===== src/rtl/ex_stage.sv =====
// Execute stage: operand select, ALU, branch target and destination mux, registered into the EX/MEM bundle.
// Define EX_MULT_EN to build the iterative radix-16 multiplier (IDLE/MULT FSM and ex_busy).
module ex_stage #(
    parameter int DATA_W = 32
) (
    input  logic                  clk,
    input  logic                  reset,
    input  logic                  id_valid,
    input  logic [1:0]            id_wb,
    input  logic [2:0]            id_m,
    input  logic [DATA_W-1:0]     id_pc4,
    input  logic [DATA_W-1:0]     id_rs_data,
    input  logic [DATA_W-1:0]     id_rt_data,
    input  logic [DATA_W-1:0]     id_imm,
    input  logic [4:0]            id_rt,
    input  logic [4:0]            id_rd,
    input  logic [1:0]            id_alu_op,
    input  logic                  id_alu_src,
    input  logic                  id_reg_dst,
    input  logic                  flush,
    output logic [2*DATA_W+10:0]  ex_mem_bundle,
    output logic [DATA_W-1:0]     ex_mem_store_data,
    output logic                  ex_busy
);

    localparam logic [5:0] FN_ADD = 6'h20;
    localparam logic [5:0] FN_SUB = 6'h22;
    localparam logic [5:0] FN_AND = 6'h24;
    localparam logic [5:0] FN_OR  = 6'h25;
    localparam logic [5:0] FN_SLT = 6'h2A;

    function automatic logic [DATA_W-1:0] alu_calc(
        input logic [1:0]               op,
        input logic [5:0]               funct,
        input logic signed [DATA_W-1:0] a,
        input logic signed [DATA_W-1:0] b
    );
        logic [DATA_W-1:0] r;
        r = '0;
        case (op)
            2'b00, 2'b11: r = a + b;
            2'b01:        r = a - b;
            default: begin
                case (funct)
                    FN_ADD:  r = a + b;
                    FN_SUB:  r = a - b;
                    FN_AND:  r = a & b;
                    FN_OR:   r = a | b;
                    FN_SLT:  r = {{(DATA_W-1){1'b0}}, (a < b)};
                    default: r = '0;
                endcase
            end
        endcase
        return r;
    endfunction

    // ---- stage p0: combinational execute on the ID/EX inputs ----
    logic signed [DATA_W-1:0] opa_p0;
    logic signed [DATA_W-1:0] opb_p0;
    logic [DATA_W-1:0]        alu_p0;
    logic [DATA_W-1:0]        bt_p0;
    logic [4:0]               wr_p0;
    logic                     vld_p0;

    assign opa_p0 = id_rs_data;
    assign opb_p0 = id_alu_src ? id_imm : id_rt_data;
    assign alu_p0 = alu_calc(id_alu_op, id_imm[5:0], opa_p0, opb_p0);
    assign bt_p0  = id_pc4 + (id_imm << 2);
    assign wr_p0  = id_reg_dst ? id_rd : id_rt;
    assign vld_p0 = id_valid & ~flush;

`ifdef EX_MULT_EN
    localparam logic [5:0] FN_MUL = 6'h18;
    localparam logic [0:0] IDLE   = 1'b0;
    localparam logic [0:0] MULT   = 1'b1;

    // Shift-add product of a with one 4-bit digit of the multiplier.
    function automatic logic [DATA_W-1:0] radix16_pp(
        input logic [DATA_W-1:0] a,
        input logic [3:0]        nib
    );
        logic [DATA_W-1:0] s;
        s = '0;
        for (int i = 0; i < 4; i++) begin
            if (nib[i]) s = s + (a << i);
        end
        return s;
    endfunction

    logic [0:0]        state_p1;
    logic [2:0]        cnt_p1;
    logic [DATA_W-1:0] a_sh_p1;
    logic [DATA_W-1:0] b_sh_p1;
    logic [DATA_W-1:0] acc_p1;
    logic [1:0]        wb_p1;
    logic [2:0]        m_p1;
    logic [DATA_W-1:0] bt_p1;
    logic [4:0]        wr_p1;
    logic [DATA_W-1:0] st_p1;
    logic              is_mul_p0;
    logic              mul_start_p0;
    logic [DATA_W-1:0] prod_p1;

    assign is_mul_p0    = (id_alu_op == 2'b10) && (id_imm[5:0] == FN_MUL);
    assign mul_start_p0 = (state_p1 == IDLE) && vld_p0 && is_mul_p0;
    assign prod_p1      = acc_p1 + radix16_pp(a_sh_p1, b_sh_p1[3:0]);
    assign ex_busy      = (state_p1 == MULT) || (id_valid && is_mul_p0);

    // ---- stage p1: EX/MEM register and multiply sequencing ----
    always_ff @(posedge clk) begin
        if (reset) begin
            state_p1          <= IDLE;
            cnt_p1            <= 3'd0;
            ex_mem_bundle     <= '0;
            ex_mem_store_data <= '0;
        end else if (state_p1 == MULT) begin
            ex_mem_bundle     <= '0;
            ex_mem_store_data <= '0;
            cnt_p1            <= cnt_p1 + 3'd1;
            if (flush) begin
                state_p1 <= IDLE;
            end else if (cnt_p1 == 3'd7) begin
                state_p1          <= IDLE;
                ex_mem_bundle     <= {wb_p1, m_p1, bt_p1, prod_p1, (prod_p1 == '0), wr_p1};
                ex_mem_store_data <= st_p1;
            end
        end else if (mul_start_p0) begin
            state_p1          <= MULT;
            cnt_p1            <= 3'd0;
            ex_mem_bundle     <= '0;
            ex_mem_store_data <= '0;
        end else if (vld_p0) begin
            ex_mem_bundle     <= {id_wb, id_m, bt_p0, alu_p0, (alu_p0 == '0), wr_p0};
            ex_mem_store_data <= id_rt_data;
        end else begin
            ex_mem_bundle     <= '0;
            ex_mem_store_data <= '0;
        end
    end

    // Operands and bundle fields held for the duration of the multiply; the
    // multiplicand shifts up and the multiplier down one digit per cycle.
    always_ff @(posedge clk) begin
        if (mul_start_p0) begin
            a_sh_p1 <= opa_p0;
            b_sh_p1 <= opb_p0;
            acc_p1  <= '0;
            wb_p1   <= id_wb;
            m_p1    <= id_m;
            bt_p1   <= bt_p0;
            wr_p1   <= wr_p0;
            st_p1   <= id_rt_data;
        end else if (state_p1 == MULT) begin
            a_sh_p1 <= a_sh_p1 << 4;
            b_sh_p1 <= b_sh_p1 >> 4;
            acc_p1  <= prod_p1;
        end
    end
`else
    assign ex_busy = 1'b0;

    // ---- stage p1: EX/MEM register ----
    always_ff @(posedge clk) begin
        if (reset) begin
            ex_mem_bundle     <= '0;
            ex_mem_store_data <= '0;
        end else if (vld_p0) begin
            ex_mem_bundle     <= {id_wb, id_m, bt_p0, alu_p0, (alu_p0 == '0), wr_p0};
            ex_mem_store_data <= id_rt_data;
        end else begin
            ex_mem_bundle     <= '0;
            ex_mem_store_data <= '0;
        end
    end
`endif

endmodule


===== config.mk =====
export PLATFORM = asap7
export DESIGN_NAME = ex_stage
export DESIGN_NICKNAME = d
export VERILOG_FILES = /design/src/rtl/ex_stage.sv
export SDC_FILE = /design/constraint.sdc
export NUM_CORES = 1
export LEC_CHECK = 0
export BUFFER_PORTS_ARGS = -buffer_cell BUFx2_ASAP7_75t_R
export CORE_UTILIZATION = 45
export CORNER = TC
export CTS_CLUSTER_SIZE = 8
export DETAILED_ROUTE_END_ITERATION = 7
export HOLD_SLACK_MARGIN = 3.0
export PLACE_DENSITY = 0.71
export RECOVER_POWER = 100
export SYNTH_ARGS = -nofsm -noshare
export SYNTH_HDL_FRONTEND = slang
export SYNTH_SLANG_ARGS = --single-unit

===== constraint.sdc =====
# times in ps, capacitances in fF
create_clock -name clk -period 700 [get_ports clk]
set_input_delay 35 -clock clk [delete_from_list [all_inputs] [get_ports clk]]
set_output_delay 35 -clock clk [all_outputs]
set_load 0.5 [all_outputs]

===== asap7_excerpts/config.mk =====
# From asap7/config.mk (excerpt)
# A value set with ?= is a default, which the design's own settings replace.
export DONT_USE_CELLS          = *x1p*_ASAP7* *xp*_ASAP7*
export DONT_USE_CELLS          += SDF* ICG*
export IO_PLACER_H             ?= M4
export IO_PLACER_V             ?= M5
export MIN_ROUTING_LAYER       ?= M2
export MIN_CLK_ROUTING_LAYER   ?= M4
export MAX_ROUTING_LAYER       ?= M7

===== asap7_excerpts/tech.lef =====
# From asap7/lef/asap7_tech_1x_201209.lef (excerpt)
LAYER M1
  TYPE ROUTING ;
  DIRECTION VERTICAL ;
  PITCH 0.036 ;
  WIDTH 0.018 ;
END M1
LAYER M2
  TYPE ROUTING ;
  DIRECTION HORIZONTAL ;
  WIDTH 0.018 ;
  PITCH 0.045 0.036 ;
END M2
LAYER M3
  TYPE ROUTING ;
  DIRECTION VERTICAL ;
  PITCH 0.036 ;
  WIDTH 0.018 ;
END M3
LAYER M4
  TYPE ROUTING ;
  DIRECTION HORIZONTAL ;
  PITCH 0.048 ;
  WIDTH 0.024 ;
END M4
LAYER M5
  TYPE ROUTING ;
  DIRECTION VERTICAL ;
  PITCH 0.048 ;
  WIDTH 0.024 ;
END M5
LAYER M6
  TYPE ROUTING ;
  DIRECTION HORIZONTAL ;
  PITCH 0.064 ;
  WIDTH 0.032 ;
END M6
LAYER M7
  TYPE ROUTING ;
  DIRECTION VERTICAL ;
  PITCH 0.064 ;
  WIDTH 0.032 ;
  TYPE ROUTING ;
  DIRECTION VERTICAL ;
END M7
# From asap7/lef/asap7sc7p5t_28_R_1x_220121a.lef (excerpt)
SITE asap7sc7p5t
  CLASS CORE ;
  SIZE 0.054 BY 0.270 ;
END asap7sc7p5t

===== asap7_excerpts/setRC.tcl =====
# From asap7/setRC.tcl (excerpt)
# kohm/um and fF/um, for estimates until the routed wires are extracted.
set_layer_rc -layer M2 -resistance 4.62311E-02 -capacitance 1.84542E-01
set_layer_rc -layer M3 -resistance 3.63251E-02 -capacitance 1.53955E-01
set_layer_rc -layer M4 -resistance 2.03083E-02 -capacitance 1.89434E-01
set_layer_rc -layer M5 -resistance 1.93005E-02 -capacitance 1.71593E-01
set_layer_rc -layer M6 -resistance 1.18619E-02 -capacitance 1.76146E-01
set_layer_rc -layer M7 -resistance 1.25311E-02 -capacitance 1.47030E-01
set_wire_rc -signal -resistance 3.23151E-02 -capacitance 1.73323E-01
set_wire_rc -clock -resistance 5.13971E-02 -capacitance 1.44549E-01

===== asap7_excerpts/cells.lib =====
/* An excerpt, not the whole library; the values are those that the flow read. Cells: for some kinds
   of gate, the type with the most total area after synthesis (run 1). Some cells of the worst setup
   path after layout (run 1) are included. Some of that path's arcs have their delay table, in full.
   Units and nominal conditions, the same in each file, are given once. Everything else is left out.
   */
/* asap7/lib/NLDM/asap7sc7p5t_INVBUF_RVT_TT_nldm_220122.lib.gz */
library (asap7sc7p5t_INVBUF_RVT_TT_nldm_211120) {
  delay_model : table_lookup;
  capacitive_load_unit (1,ff);
  leakage_power_unit : "1pW";
  time_unit : "1ps";
  voltage_unit : "1V";
  input_threshold_pct_fall : 50;
  input_threshold_pct_rise : 50;
  nom_temperature : 25;
  nom_voltage : 0.7;
  output_threshold_pct_fall : 50;
  output_threshold_pct_rise : 50;
  slew_lower_threshold_pct_fall : 10;
  slew_lower_threshold_pct_rise : 10;
  slew_upper_threshold_pct_fall : 90;
  slew_upper_threshold_pct_rise : 90;
  operating_conditions (PVT_0P7V_25C) {
    process : 1;
    temperature : 25;
    voltage : 0.7;
  }
  lu_table_template (delay_template_7x7_x1) {
    variable_1 : input_net_transition;
    variable_2 : total_output_net_capacitance;
  }
  cell (INVx1_ASAP7_75t_R) {
    area : 0.04374;
    pin (Y) {
      direction : output;
      function : "!A";
      timing () {
        related_pin : "A";
        timing_sense : negative_unate;
        timing_type : combinational;
        cell_fall (delay_template_7x7_x1) {
          index_1 ("5, 10, 20, 40, 80, 160, 320");
          index_2 ("0.72, 1.44, 2.88, 5.76, 11.52, 23.04, 46.08");
          values ( \
            "6.00518, 8.39622, 13.0781, 22.4237, 41.1426, 78.379, 153.031", \
            "7.71302, 10.1596, 14.8368, 24.1492, 42.761, 80.0613, 154.617", \
            "10.1061, 13.3743, 18.4017, 27.697, 46.399, 83.5346, 158.105", \
            "13.269, 17.8226, 24.5832, 35.049, 53.655, 90.7296, 165.181", \
            "17.3575, 23.7179, 33.1966, 47.1425, 68.0362, 105.158, 179.514", \
            "22.5185, 31.2389, 44.3655, 63.7283, 92.1292, 134.491, 208.906", \
            "28.6074, 40.4989, 58.5851, 85.3283, 124.678, 182.428, 267.697" \
          );
        }
      }
    }
    pin (A) {
      direction : input;
      capacitance : 0.619928;
    }
  }
}
/* asap7/lib/NLDM/asap7sc7p5t_SEQ_RVT_TT_nldm_220123.lib */
library (asap7sc7p5t_SEQ_RVT_TT_nldm_220123) {
  cell (DFFHQNx1_ASAP7_75t_R) {
    area : 0.2916;
    leakage_power () {
      value : 229.737;
    }
    pin (QN) {
      direction : output;
      function : "IQN";
    }
    pin (CLK) {
      direction : input;
      capacitance : 0.474736;
    }
    pin (D) {
      direction : input;
      capacitance : 0.558822;
    }
    ff (IQN,IQNN) {
      clocked_on : "CLK";
      next_state : "!D";
    }
  }
}
/* asap7/lib/NLDM/asap7sc7p5t_SIMPLE_RVT_TT_nldm_211120.lib.gz */
library (asap7sc7p5t_SIMPLE_RVT_TT_nldm_211120) {
  lu_table_template (delay_template_7x7_x1) {
    variable_1 : input_net_transition;
    variable_2 : total_output_net_capacitance;
  }
  cell (AND2x2_ASAP7_75t_R) {
    area : 0.08748;
    leakage_power () {
      value : 149.786;
    }
    pin (Y) {
      direction : output;
      function : "(A * B)";
    }
    pin (A) {
      direction : input;
      capacitance : 0.483326;
    }
    pin (B) {
      direction : input;
      capacitance : 0.526322;
    }
  }
  cell (AND5x1_ASAP7_75t_R) {
    area : 0.11664;
    pin (Y) {
      direction : output;
      function : "(A * B * C * D * E)";
      timing () {
        related_pin : "E";
        timing_sense : positive_unate;
        timing_type : combinational;
        cell_rise (delay_template_7x7_x1) {
          index_1 ("5, 10, 20, 40, 80, 160, 320");
          index_2 ("5.76, 11.52, 23.04, 46.08, 92.16, 184.32, 368.64");
          values ( \
            "60.6385, 84.1885, 129.857, 220.712, 402.285, 765.358, 1491.16", \
            "61.6169, 85.1596, 130.832, 221.673, 403.258, 766.331, 1492.13", \
            "63.2084, 86.7433, 132.407, 223.264, 404.848, 767.922, 1493.72", \
            "65.7611, 89.3145, 134.986, 225.854, 407.423, 770.498, 1496.3", \
            "69.8445, 93.4479, 139.169, 230.035, 411.609, 774.541, 1500.48", \
            "75.2529, 99.0913, 145.077, 236.026, 417.502, 780.467, 1506.36", \
            "82.703, 106.835, 152.879, 243.945, 425.784, 788.803, 1514.52" \
          );
        }
      }
    }
    pin (A) {
      direction : input;
      capacitance : 0.515454;
    }
    pin (B) {
      direction : input;
      capacitance : 0.467662;
    }
    pin (C) {
      direction : input;
      capacitance : 0.466734;
    }
    pin (D) {
      direction : input;
      capacitance : 0.468173;
    }
    pin (E) {
      direction : input;
      capacitance : 0.505024;
    }
  }
  cell (MAJx2_ASAP7_75t_R) {
    area : 0.13122;
    leakage_power () {
      value : 196.641;
    }
    pin (Y) {
      direction : output;
      function : "(A * B) + (A * C) + (B * C)";
    }
    pin (A) {
      direction : input;
      capacitance : 0.597618;
    }
    pin (B) {
      direction : input;
      capacitance : 1.12771;
    }
    pin (C) {
      direction : input;
      capacitance : 0.95901;
    }
  }
  cell (XNOR2x2_ASAP7_75t_R) {
    area : 0.16038;
    leakage_power () {
      value : 236.537;
    }
    pin (Y) {
      direction : output;
      function : "(A * B) + (!A * !B)";
    }
    pin (A) {
      direction : input;
      capacitance : 0.972655;
    }
    pin (B) {
      direction : input;
      capacitance : 0.940348;
    }
  }
}

# Word-level counts from Yosys, hierarchy flattened
# Cells that the tools add are included.
[totals]
out_inout_bits = 108
regBits = 107
[classes]
addsub = 3
mux = 4
reduce_logical = 4
n_lt_le_gt_ge = 1
bitwise = 5
n_eq_ne = 7
[op_table]
columns = ["op", "n"]
rows = [
  ["32-bit one-hot mux with 5 select lines", 1],
  ["32-bit adder", 2],
  ["32-bit one-hot mux with 2 select lines", 1],
  ["32-bit bitwise AND", 1],
  ["32-bit logical NOT", 1],
  ["32-bit less-than comparator", 1],
  ["32-bit two-way mux", 1],
  ["32-bit bitwise OR", 1],
  ["32-bit subtractor", 1],
  ["6-bit == test (second input constant)", 5],
  ["5-bit two-way mux", 1],
  ["2-bit OR reduction", 2],
  ["2-bit by 1-bit == test with 1-bit output (second input constant)", 1],
  ["2-bit == test (second input constant)", 1],
  ["2-bit logical NOT", 1],
  ["1-bit NOT", 2],
  ["1-bit bitwise AND", 1],
]

# Logic depth before layout (Yosys ltp)
# Gate-level depths: netlist (run 1).
[depth]
depth_word = 5
mapped_depth = 22
ltp_nobuf = 20

# Worst setup path before layout (run 1)
# Ideal clock, no wire load.
[synth_timing]
path_kind = "input-to-reg"
startpoint = "input id_alu_src"
endpoint = "register ex_mem_bundle[5]"
path_slack_ps = 20.8
setup_time_ps = 20.5
cell_stages = 22
t_arrival_ps = 658.6
n_path_buf = 2
t_required_ps = 679.5
path_cell_list = "BUFx6f > BUFx6f > NAND2x1 > OAI21x1 > XNOR2x2 > AND4x1 > AND4x1 > AO221x1 > AO21x1 > AND4x1 > NOR2x1 > FAx1 > INVx1 > AND4x1 > AO21x1 > OR5x1 > OR4x1 > NOR3x1 > AND5x1 > AND5x1 > AND5x1 > AND4x1"
[synth_via]
elab_chain_cells = 5
[synth_lines]
columns = ["element", "line_no", "text"]
rows = [
  ["start, declared", "18", "input logic id_alu_src,"],
  ["32-bit two-way mux *", "66", "assign opb_p0 = id_alu_src ? id_imm : id_rt_data;"],
  ["32-bit subtractor (tied with other cells)", "42, 46", ""],
  ["32-bit one-hot mux with 5 select lines", "44", "case (funct)"],
  ["32-bit one-hot mux with 2 select lines *", "40", "case (op)"],
  ["32-bit logical NOT *", "168", "ex_mem_bundle <= {id_wb, id_m, bt_p0, alu_p0, (alu_p0 == '0), wr_p0};"],
  ["end signal, assigned", "168", ""],
  ["end, declared", "21", "output logic [2*DATA_W+10:0] ex_mem_bundle,"],
]
# Every way passes the cells marked *; elsewhere a longest branch is shown, timed or not.
# A chain may end at the register's enable or synchronous reset.

# Final worst setup path (run 1)
# Ends and elaborated chain as after synthesis.

# Use of the excerpt's cells after synthesis (run 1)
[synth_cells_by_type]
columns = ["cell", "n", "area_um2"]
rows = [
  ["DFFHQNx1", 107, 31.201],
  ["AND2x2", 232, 20.295],
  ["MAJx2", 111, 14.565],
  ["XNOR2x2", 70, 11.227],
  ["INVx1", 162, 7.086],
  ["AND5x1", 6, 0.700],
  ["types not in the excerpt (40)", 643, 71.690],
  ["all cells", 1331, 156.764],
]

# Slew, load and delay along the final worst setup path (run 1)
# Extracted parasitics: loads include the wires, and delays are computed at the effective capacitance, not at the whole load.
[layout_launch]
path_kind = "input-to-reg"
input_arrival_ps = 35.0
[layout_arcs]
columns = ["cell", "pins", "edge_in_out", "wire_delay_in_ps", "input_transition_ps", "output_load_fF", "cell_delay_ps", "t_out_ps"]
rows = [
  ["BUFx2", "A -> Y", "rise -> rise", 0.1, 0.2, 6.70, 26.1, 61.2],
  ["INVx1", "A -> Y", "rise -> fall", 0.3, 34.8, 1.80, 18.2, 79.7],
  ["BUFx2", "A -> Y", "fall -> fall", 0.1, 20.6, 12.18, 39.8, 119.5],
  ["AO21x1", "A1 -> Y", "fall -> fall", 4.5, 52.1, 1.63, 36.0, 160.0],
  ["XNOR2x2", "B -> Y", "fall -> rise", 0.1, 16.9, 2.69, 34.5, 194.6],
  ["AND4x1", "C -> Y", "rise -> rise", 0.2, 18.1, 2.89, 42.6, 237.5],
  ["AND4x1", "D -> Y", "rise -> rise", 0.4, 33.6, 0.69, 33.7, 271.5],
  ["AO221x1", "B2 -> Y", "rise -> rise", 0.1, 14.4, 0.63, 24.5, 296.1],
  ["AO21x1", "B -> Y", "rise -> rise", 0.0, 12.6, 2.32, 22.8, 318.9],
  ["AND4x1", "A -> Y", "rise -> rise", 0.4, 25.3, 1.00, 33.1, 352.4],
  ["NOR2x1", "A -> Y", "rise -> fall", 0.1, 17.0, 1.58, 15.8, 368.3],
  ["FAx1", "CI -> CON", "fall -> rise", 0.1, 17.4, 1.78, 30.8, 399.2],
  ["INVx1", "A -> Y", "rise -> fall", 0.3, 50.6, 0.68, 14.1, 413.6],
  ["AND4x1", "B -> Y", "fall -> fall", 0.1, 15.5, 0.66, 18.3, 432.0],
  ["AO21x1", "A2 -> Y", "fall -> fall", 0.1, 8.5, 1.21, 21.9, 453.9],
  ["OR5x1", "E -> Y", "fall -> fall", 0.1, 13.4, 0.69, 47.0, 501.0],
  ["OR4x1", "D -> Y", "fall -> fall", 0.1, 17.4, 1.32, 42.4, 543.4],
  ["NOR3x1", "C -> Y", "fall -> rise", 0.1, 18.4, 0.75, 15.5, 559.1],
  ["AND5x1", "E -> Y", "rise -> rise", 0.1, 18.2, 0.92, 43.1, 602.3],
  ["AND5x1", "D -> Y", "rise -> rise", 0.1, 18.4, 0.85, 42.7, 645.1],
  ["AND5x1", "B -> Y", "rise -> rise", 0.1, 17.7, 0.59, 38.9, 684.1],
  ["AND4x1", "B -> Y", "rise -> rise", 0.0, 15.5, 0.74, 30.4, 714.5],
]
[layout_path_end]
t_arrival_ps = 714.6
t_required_ps = 756.9
path_slack_ps = 42.3

==> results of run 1 <==
==> cell families (layout without fill, tap and decap cells) <==
logic type | count (synthesis) | in the layout | share of synthesized area
flops | 107 | 107 | 0.199
fa+ha+maj | 116 | 116 | 0.0994
buf+inv | 223 | 608 | 0.0758
other cells | 1 | 1 | 0.000279
xor+xnor | 128 | 128 | 0.131
compound gates | 329 | 329 | 0.248
simple gates | 427 | 427 | 0.247
==> worst min-delay path, cell delays in order <==
cell and delay (ps):
BUFx2 15, BUFx2 17, BUFx2 17, AND2x2 19
==> flip-flops by register name, indices dropped and copies added (netlist names) <==
register	cells
ex_mem_bundle	75
ex_mem_store_data	32
==> per-layer routing <==
| layer | global-route usage | up-vias | share of wire | wire, um |
|---|---|---|---|---|
| M7 | 0 | - | 0 | 0 |
| M6 | 0 | 0 | 0 | 0 |
| M5 | 0.0481 | 2 | 0.062 | 247 |
| M4 | 0.0384 | 195 | 0.12 | 489 |
| M3 | 0.202 | 850 | 0.43 | 1730 |
| M2 | 0.260 | 6890 | 0.38 | 1520 |
| M1 | - | 5274 | - | - |
==> Yosys cell counts, drive strengths merged (2+ instances only) <==
| library cell | number | area (um^2) |
|---|---|---|
| MAJ | 111 | 14.6 |
| DFFHQN | 107 | 31.2 |
| NOR2 | 46 | 4.02 |
| OA211 | 25 | 2.92 |
| INV | 163 | 7.14 |
| AO21 | 115 | 10.1 |
| OA31 | 5 | 1.09 |
| FA | 5 | 1.02 |
| AOI211 | 6 | 1.05 |
| OA22 | 2 | 0.292 |
| AOI221 | 3 | 0.612 |
| OA21 | 44 | 4.49 |
| AOI21 | 20 | 2.33 |
| OR3 | 16 | 1.40 |
| NAND3 | 3 | 0.481 |
| AND4 | 23 | 2.35 |
| AND3 | 30 | 2.62 |
| AND5 | 6 | 0.700 |
| XNOR2 | 73 | 11.8 |
| AOI22 | 6 | 0.875 |
| AO31 | 6 | 1.40 |
| XOR2 | 55 | 8.82 |
| AO221 | 40 | 5.83 |
| NAND2 | 36 | 3.15 |
| NOR3 | 5 | 0.802 |
| BUF | 60 | 4.74 |
| AO22 | 14 | 1.85 |
| AO211 | 6 | 1.40 |
| AO32 | 9 | 1.05 |
| OR4 | 5 | 0.510 |
| AO222 | 2 | 0.350 |
| OAI21 | 24 | 2.80 |
| OR2 | 22 | 1.92 |
| AND2 | 234 | 20.6 |
==> through the flow <==
| stage | cells | TNS (ps) | hold slack (ps) |
|---|---|---|---|
| final | 1852 | 0 | 11.7 |
| after global routing | 1852 | 0 | 4.40 |
| after CTS | 1852 | 0 | 6.49 |
| after detailed placement | 1750 | -15.5 | 59.1 |
| after global placement | 1750 | -8.83 | 58.8 |
| after floorplan | 1331 | 0 | 42.0 |
==> final timing paths <==
check                 to  cells after the start       start
max     ex_mem_bundle[5]                     22  id_alu_src
min    ex_mem_bundle[39]                      4   id_pc4[1]
==> power groups by stage <==
stage	Combinational, mW	Sequential [mW]	Clock (mW)
4_1_cts	0.338	0.191	0.110
3_3_place_gp	0.328	0.199	0
2_1_floorplan	0.258	0.199	0
5_1_grt	0.353	0.191	0.116
3_5_place_dp	0.330	0.199	0
6_report	0.339	0.191	0.108
==> cell type report <==
| class | count | area share |
|---|---|---|
| inverter | 163 | 0.0374 |
| tap | 136 | 0.0208 |
| sequential | 107 | 0.164 |
| multi-input combinational | 1000 | 0.596 |
| clock inverter | 4 | 0.00191 |
| clock buffer | 12 | 0.00811 |
| timing repair buffer | 429 | 0.172 |
| tie | 1 | 0.000229 |
==> timing repair <==
item,in CTS,in global routing
hold endpoints to repair,47,0
setup buffers,0,0
hold buffers,86,0
==> metrics.md, run 1 <==
| Metric | Value |
|---|---|
| Power Density | 3350 nW/um^2 |
| Die width | 20.7 um |
| FFs w/ async S/R, synth | 0 |
| Status | finished, final reports clean |
| Setup crit end kind | register |
| Final Critical Period | 658 ps |
| Routed wire length | 3980 um |
| Worst path arrival time | 715 ps |
| Max-slew violations | 0 |
| Most common cell after layout, fill and taps aside | BUFx2 |
| # DRC | 0 |
| Clock network fraction of total power | 0.169 |
| Die Ht | 20.7 um |
| TritonCTS sink count | 107 |
| Sequence of cells on the critical path | BUFx2 -> INVx1 -> BUFx2 -> AO21x1 -> XNOR2x2 -> AND4x1 -> AND4x1 -> AO221x1 -> AO21x1 -> AND4x1 -> NOR2x1 -> FAx1 -> INVx1 -> AND4x1 -> AO21x1 -> OR5x1 -> OR4x1 -> NOR3x1 -> AND5x1 -> AND5x1 -> AND5x1 -> AND4x1 |
| Area of the multi-input gates | 114 um^2 |
| CTS clk-pin slew, worst paths | 31 ps |
| RSZ-0062 raised after global routing | no |
| Tightest Pin Transition | 187 ps |
| Synth cell types | 46 |
| Initial drt markers | 325 |
| Data required time of the worst path | 757 ps |
| Mean number of vias per cell | 7.13 |
| Fin crit share | 0.940 |
| GRT Overall Usage | 0.111 |
| FMAX | 1520 MHz |
| Largest net degree at the start of global routing | 48 |
| Sw power | 221 uW |
| Routed wire length per instance | 2.15 um |
| Reg power frac | 0.300 |
| Resize count post-CTS | 0 |
| CP startpoint kind | primary input |
| Final global-route overflow total | 0 |
| CP delay by family, top | simple AND/OR/NAND/NOR gates |
| Primary flip-flop cell chosen by synthesis mapping | DFFHQNx1 |
| Starting density of the core | 0.458 |
| Reg area | 31.2 um^2 |
| Crit Path Class | in -> reg |
| Share of cells above drive strength 1 | 0.601 |
| CTS root buf | BUFx4 |
| Combinational Power Share | 0.531 |
| Diodes inserted | 0 |
| Filler cells | 1893 |
| Max clock buf depth | 2 |
| DP HPWL | 3290 um |
| Mapped Area | 157 um^2 |
| P_leak | 162 nW |
| Pint | 416 uW |
| Slowest stage delay, CP | 47 ps |
| Core box area | 342 um^2 |
| DRT Pass-1 Iters | 4 |
| CP max stage cell | OR5x1 |
| Layout Utilization | 0.557 |
| Row cnt | 68 |
| Syn Nets | 1487 |
| Placement Setup Slack | -15.5 ps |
| I/O pin total | 259 |
| Die Area | 427 um^2 |
| Synth Warn # | 1 |
| CTS tree | done |
| Layout overhead on the synthesized area | 21.6% |
| Hold Crit Class | in -> reg |
| Vias in the first global route | 12300 |
| Total Power | 638 uW |
| Cell mode on critical path | AND4x1 |
| Buf/Inv on CP | 4 |
| Setup slack after layout | 42.3 ps |
| Final Hold Viols | 0 |
| Register area share after synthesis | 0.199 |
| Antenna-violating nets left | 0 |
| Most frequent cells in the layout | 352 x BUFx2, 232 x AND2x2, 163 x INVx1 |
| IO buf count | 257 |
| Total number of vias | 13200 |
| NumNets Final | 1867 |
| Slew HR | 0.414 |
| Final GP Congestion | 0.619 |
| Crit Path Max Fanout | 14 |
| Post-Syn Area per Cell | 0.118 um^2 |
| # setup viols final | 0 |
| TritonCTS Buffers | 9 |
| Dpl cell area | 183 um^2 |
| Max-cap violations | 0 |
| First-pass GRT wire length | 6110 um |
| Net Sw Frac | 0.347 |
| Mapped Cells | 1331 |
| Post-route cell area | 191 um^2 |
| Maximum VDD drop | 0.00106 V |
| CTS H-tree lvls | 3 |
| Synth Register Bits | 107 |
Power figures use the tool's default switching activity.
==> run 2, diff against run 1 <==
Settings changed: CORE_UTILIZATION 45 to 52, PLACE_DENSITY 0.71 to 0.8.
==> metrics.md, run 2 (synthesis results as in run 1) <==
| Metric | Value |
|---|---|
| RSZ-0062 raised after global routing | no |
| Layout overhead on the synthesized area | 21.2% |
| Total number of vias | 13300 |
| Row cnt | 64 |
| Total Power | 626 uW |
| Max FFs per register | 75 |
| DP HPWL | 3190 um |
| Worst path arrival time | 707 ps |
| Slew HR | 0.231 |
| Hold buffer count at CTS | 82 |
| M4 wire length | 530 um |
| CP startpoint kind | primary input |
| Placed cell count | 1740 |
| Tightest Pin Transition | 246 ps |
| Max clock buf depth | 2 |
| TritonCTS sink count | 107 |
| Share of cells above drive strength 1 | 0.600 |
| NumNets Final | 1863 |
| CTS root buf | BUFx4 |
| Max-slew violations | 0 |
| Fin crit share | 0.930 |
| CP delay by family, top | simple AND/OR/NAND/NOR gates |
| Status | finished, final reports clean |
| FMAX | 1540 MHz |
| Max-cap violations | 0 |
| GRT Overall Usage | 0.125 |
| Wl on M2 | 1370 um |
| Routed wire length | 3910 um |
| Worst Hold Margin | 7.94 ps |
| Most frequent cells in the layout | 349 x BUFx2, 232 x AND2x2, 163 x INVx1 |
| Starting density of the core | 0.523 |
| Final global-route overflow total | 0 |
| Die Ht | 19.4 um |
| Mean number of vias per cell | 7.22 |
| Biggest register | ex_mem_bundle |
| Vias in the first global route | 12400 |
| Setup crit end kind | register |
| Placement Setup Slack | -17.9 ps |
| Resize count post-CTS | 0 |
| Maximum VDD drop | 0.00108 V |
| Antenna-violating nets left | 0 |
| CTS clk-pin slew, worst paths | 33 ps |
| I/O pin total | 259 |
| CTS tree | done |
| First-pass GRT wire length | 5980 um |
| Crit Path Class | in -> reg |
| Final GP Congestion | 0.613 |
| Die Area | 375 um^2 |
| Sequence of cells on the critical path | BUFx2 -> INVx1 -> BUFx6f -> AO21x1 -> AO22x2 -> OA211x2 -> OA31x2 -> OAI21x1 -> AO21x1 -> AND4x1 -> NOR2x1 -> FAx1 -> INVx1 -> AND4x1 -> AO21x1 -> OR5x1 -> OR4x1 -> NOR3x1 -> AND5x1 -> AND5x1 -> AND5x1 -> AND4x1 |
| Diodes inserted | 0 |
| Routed wire length per instance | 2.12 um |
| Largest net degree at the start of global routing | 50 |
| Setup slack after layout | 49.2 ps |
| # setup viols final | 0 |
| DRT Pass-1 Iters | 4 |
| Hold Crit Class | in -> reg |
| Die width | 19.4 um |
| Area of the multi-input gates | 114 um^2 |
| CP max stage cell | OR5x1 |
| Biggest regs | ex_mem_bundle (75), ex_mem_store_data (32) |
| Final Critical Period | 651 ps |
| Crit Path Max Fanout | 11 |
| Power Density | 3300 nW/um^2 |
| Final Hold Viols | 0 |
| Filler cells | 1571 |
| Reg area | 31.2 um^2 |
| IO buf count | 257 |
| Layout Utilization | 0.634 |
| Setup TNS | 0 ps |
| P_leak | 162 nW |
| Routed length on M3 | 1770 um |
| Post-route cell area | 190 um^2 |
| TritonCTS Buffers | 9 |
| Setup bufs post-CTS | 0 |
| # DRC | 0 |
| Initial drt markers | 356 |
| Buf/Inv on CP | 4 |
| Layout Cells excl Fill | 1839 |
| Dpl cell area | 182 um^2 |
| Core box area | 300 um^2 |
| Most common cell after layout, fill and taps aside | BUFx2 |
| CTS H-tree lvls | 3 |
| Data required time of the worst path | 756 ps |
| Slowest stage delay, CP | 46 ps |
run 2: layer usage:
layer / vias up / global-route usage / part of all wire
M7: - / 0 / 0
M6: 0 / 0 / 0
M5: 2 / 0.0419 / 0.059
M4: 210 / 0.0465 / 0.14
M3: 953 / 0.243 / 0.45
M2: 6854 / 0.278 / 0.35
M1: 5262 / - / -
run 2: path summary, 6_finish.rpt:
kind | slack, ps | start | depth (start not counted) | endpoint
worst min-delay path | 8 | id_rt_data[4] | 3 | ex_mem_store_data[4]
worst max-delay path | 49 | id_alu_src | 22 | ex_mem_bundle[5]
run 2: cell type report:
class | instances | share of cell area
Clock buffer | 12 | 0.00668
Clock inverter | 3 | 0.00146
Inverter | 163 | 0.0375
Multi-Input combinational cell | 1000 | 0.598
Sequential cell | 107 | 0.164
Tap cell | 128 | 0.0197
Tie cell | 1 | 0.000230
Timing Repair Buffer | 425 | 0.172
run 2: power by group:
part           total (mW)  internal (mW)  switching (mW)
Combinational       0.339          0.182           0.156
Clock              0.0961         0.0346          0.0615
Sequential          0.191          0.189         0.00191
==> run 3, diff against run 2 <==
Settings changed: REMOVE_ABC_BUFFERS set to 1.
==> metrics.md, run 3 (synthesis results as in run 1) <==
| Metric | Value |
|---|---|
| Status | finished, final reports clean |
| Final Hold Viols | 0 |
| Slowest stage delay, CP | 51 ps |
| DRT Pass-1 Iters | 4 |
| Most frequent cells in the layout | 351 x BUFx2, 232 x AND2x2, 162 x INVx1 |
| NumNets Final | 1849 |
| CTS root buf | BUFx4 |
| Largest net degree at the start of global routing | 45 |
| Filler cells | 1624 |
| # DRC | 0 |
| Setup TNS | 0 ps |
| Power Density | 3420 nW/um^2 |
| Max clock buf depth | 2 |
| Placement Setup Slack | -8.20 ps |
| Reg area | 31.2 um^2 |
| Setup slack after layout | 58.0 ps |
| Slew HR | 0.478 |
| CP delay by family, top | simple AND/OR/NAND/NOR gates |
| FMAX | 1560 MHz |
| Biggest regs | ex_mem_bundle (75), ex_mem_store_data (32) |
| Die Area | 375 um^2 |
| Resize count post-CTS | 0 |
| Hold path cells | 3 |
| Die width | 19.4 um |
| Die Ht | 19.4 um |
| Hold buffer count at CTS | 86 |
| P_leak | 160 nW |
| Max-slew violations | 0 |
| Mean number of vias per cell | 7.32 |
| Max FFs per register | 75 |
| TritonCTS Buffers | 9 |
| Buf/Inv on CP | 4 |
| CP startpoint kind | primary input |
| CTS H-tree lvls | 3 |
| Fin crit share | 0.917 |
| Worst path arrival time | 702 ps |
| Total Power | 646 uW |
| Core box area | 300 um^2 |
| DP HPWL | 3090 um |
| Final GP Congestion | 0.626 |
| First-pass GRT wire length | 5950 um |
| IO buf count | 257 |
| Final Critical Period | 642 ps |
| # setup viols final | 0 |
| Data required time of the worst path | 760 ps |
| Crit Path Max Fanout | 14 |
| Setup crit end kind | register |
| Most common cell after layout, fill and taps aside | BUFx2 |
| Max-cap violations | 0 |
| Starting density of the core | 0.523 |
| Tightest Pin Transition | 167 ps |
| GRT Overall Usage | 0.123 |
| Sequence of cells on the critical path | BUFx2 -> INVx2 -> BUFx2 -> AO21x1 -> AO22x1 -> OA211x2 -> OA31x2 -> OAI21x1 -> AO21x1 -> AND4x1 -> NOR2x1 -> FAx1 -> INVx1 -> AND4x1 -> AO21x1 -> OR5x1 -> OR4x1 -> NOR3x1 -> AND5x1 -> AND5x1 -> AND5x1 -> AND4x1 |
| Biggest register | ex_mem_bundle |
| CTS tree | done |
| Maximum VDD drop | 0.00124 V |
| TritonCTS sink count | 107 |
| Antenna-violating nets left | 0 |
| Vias in the first global route | 12500 |
| Hold Crit Class | in -> reg |
| Routed wire length per instance | 2.11 um |
| Layout overhead on the synthesized area | 20.6% |
| Initial drt markers | 395 |
| Total number of vias | 13400 |
| Worst Hold Margin | 6.82 ps |
| Row cnt | 64 |
| Final global-route overflow total | 0 |
| I/O pin total | 259 |
| CP max stage cell | BUFx2 |
| RSZ-0062 raised after global routing | no |
| Critical path depth | 22 |
| Diodes inserted | 0 |
| Routed wire length | 3850 um |
| Crit Path Class | in -> reg |
| CTS clk-pin slew, worst paths | 37 ps |
| Area of the multi-input gates | 114 um^2 |
| Setup bufs post-CTS | 0 |
| Share of cells above drive strength 1 | 0.597 |
-- run 3: cell types whose count changed in the layout (fill, tap and decap cells not counted), sizes merged --
cell	change
BUF	-15
CKINVDC	+1
INV	+1
-- run 3: final cells by class --
cell class	instances	area share
clock inverters	5	0.00424
tie cells	1	0.000231
repair buffers	411	0.164
multi-input cells	1000	0.601
well taps	128	0.0197
flip-flops and latches	107	0.165
inverters	163	0.0378
clock buffers	11	0.00825
-- run 3: final timing paths --
path	start	end
setup / recovery	id_alu_src	ex_mem_bundle[5]
hold / removal	id_imm[3]	ex_mem_bundle[43]
-- run 3: per-stage QoR --
| stage | std cells | cell area (um^2) | utilization |
|---|---|---|---|
| floorplan | 1271 | 152 | - |
| global placement | 1724 | 181 | 0.603 |
| detailed placement | 1724 | 181 | 0.603 |
| CTS | 1826 | 189 | 0.632 |
| global route | 1826 | 189 | 0.631 |
| finish | 1826 | 189 | 0.631 |
-- run 3: per-layer routing --
metal	wire length, um	up-vias	global-route usage
M1	-	5235	-
M2	1340	6967	0.267
M3	1830	963	0.253
M4	449	201	0.0351
M5	233	0	0.0440
M6	0	0	0
M7	0	-	0
-- run 3: where the power goes --
part	switching, mW	internal, mW
Combinational	0.156	0.179
Sequential	0.00194	0.189
Clock	0.0703	0.0489
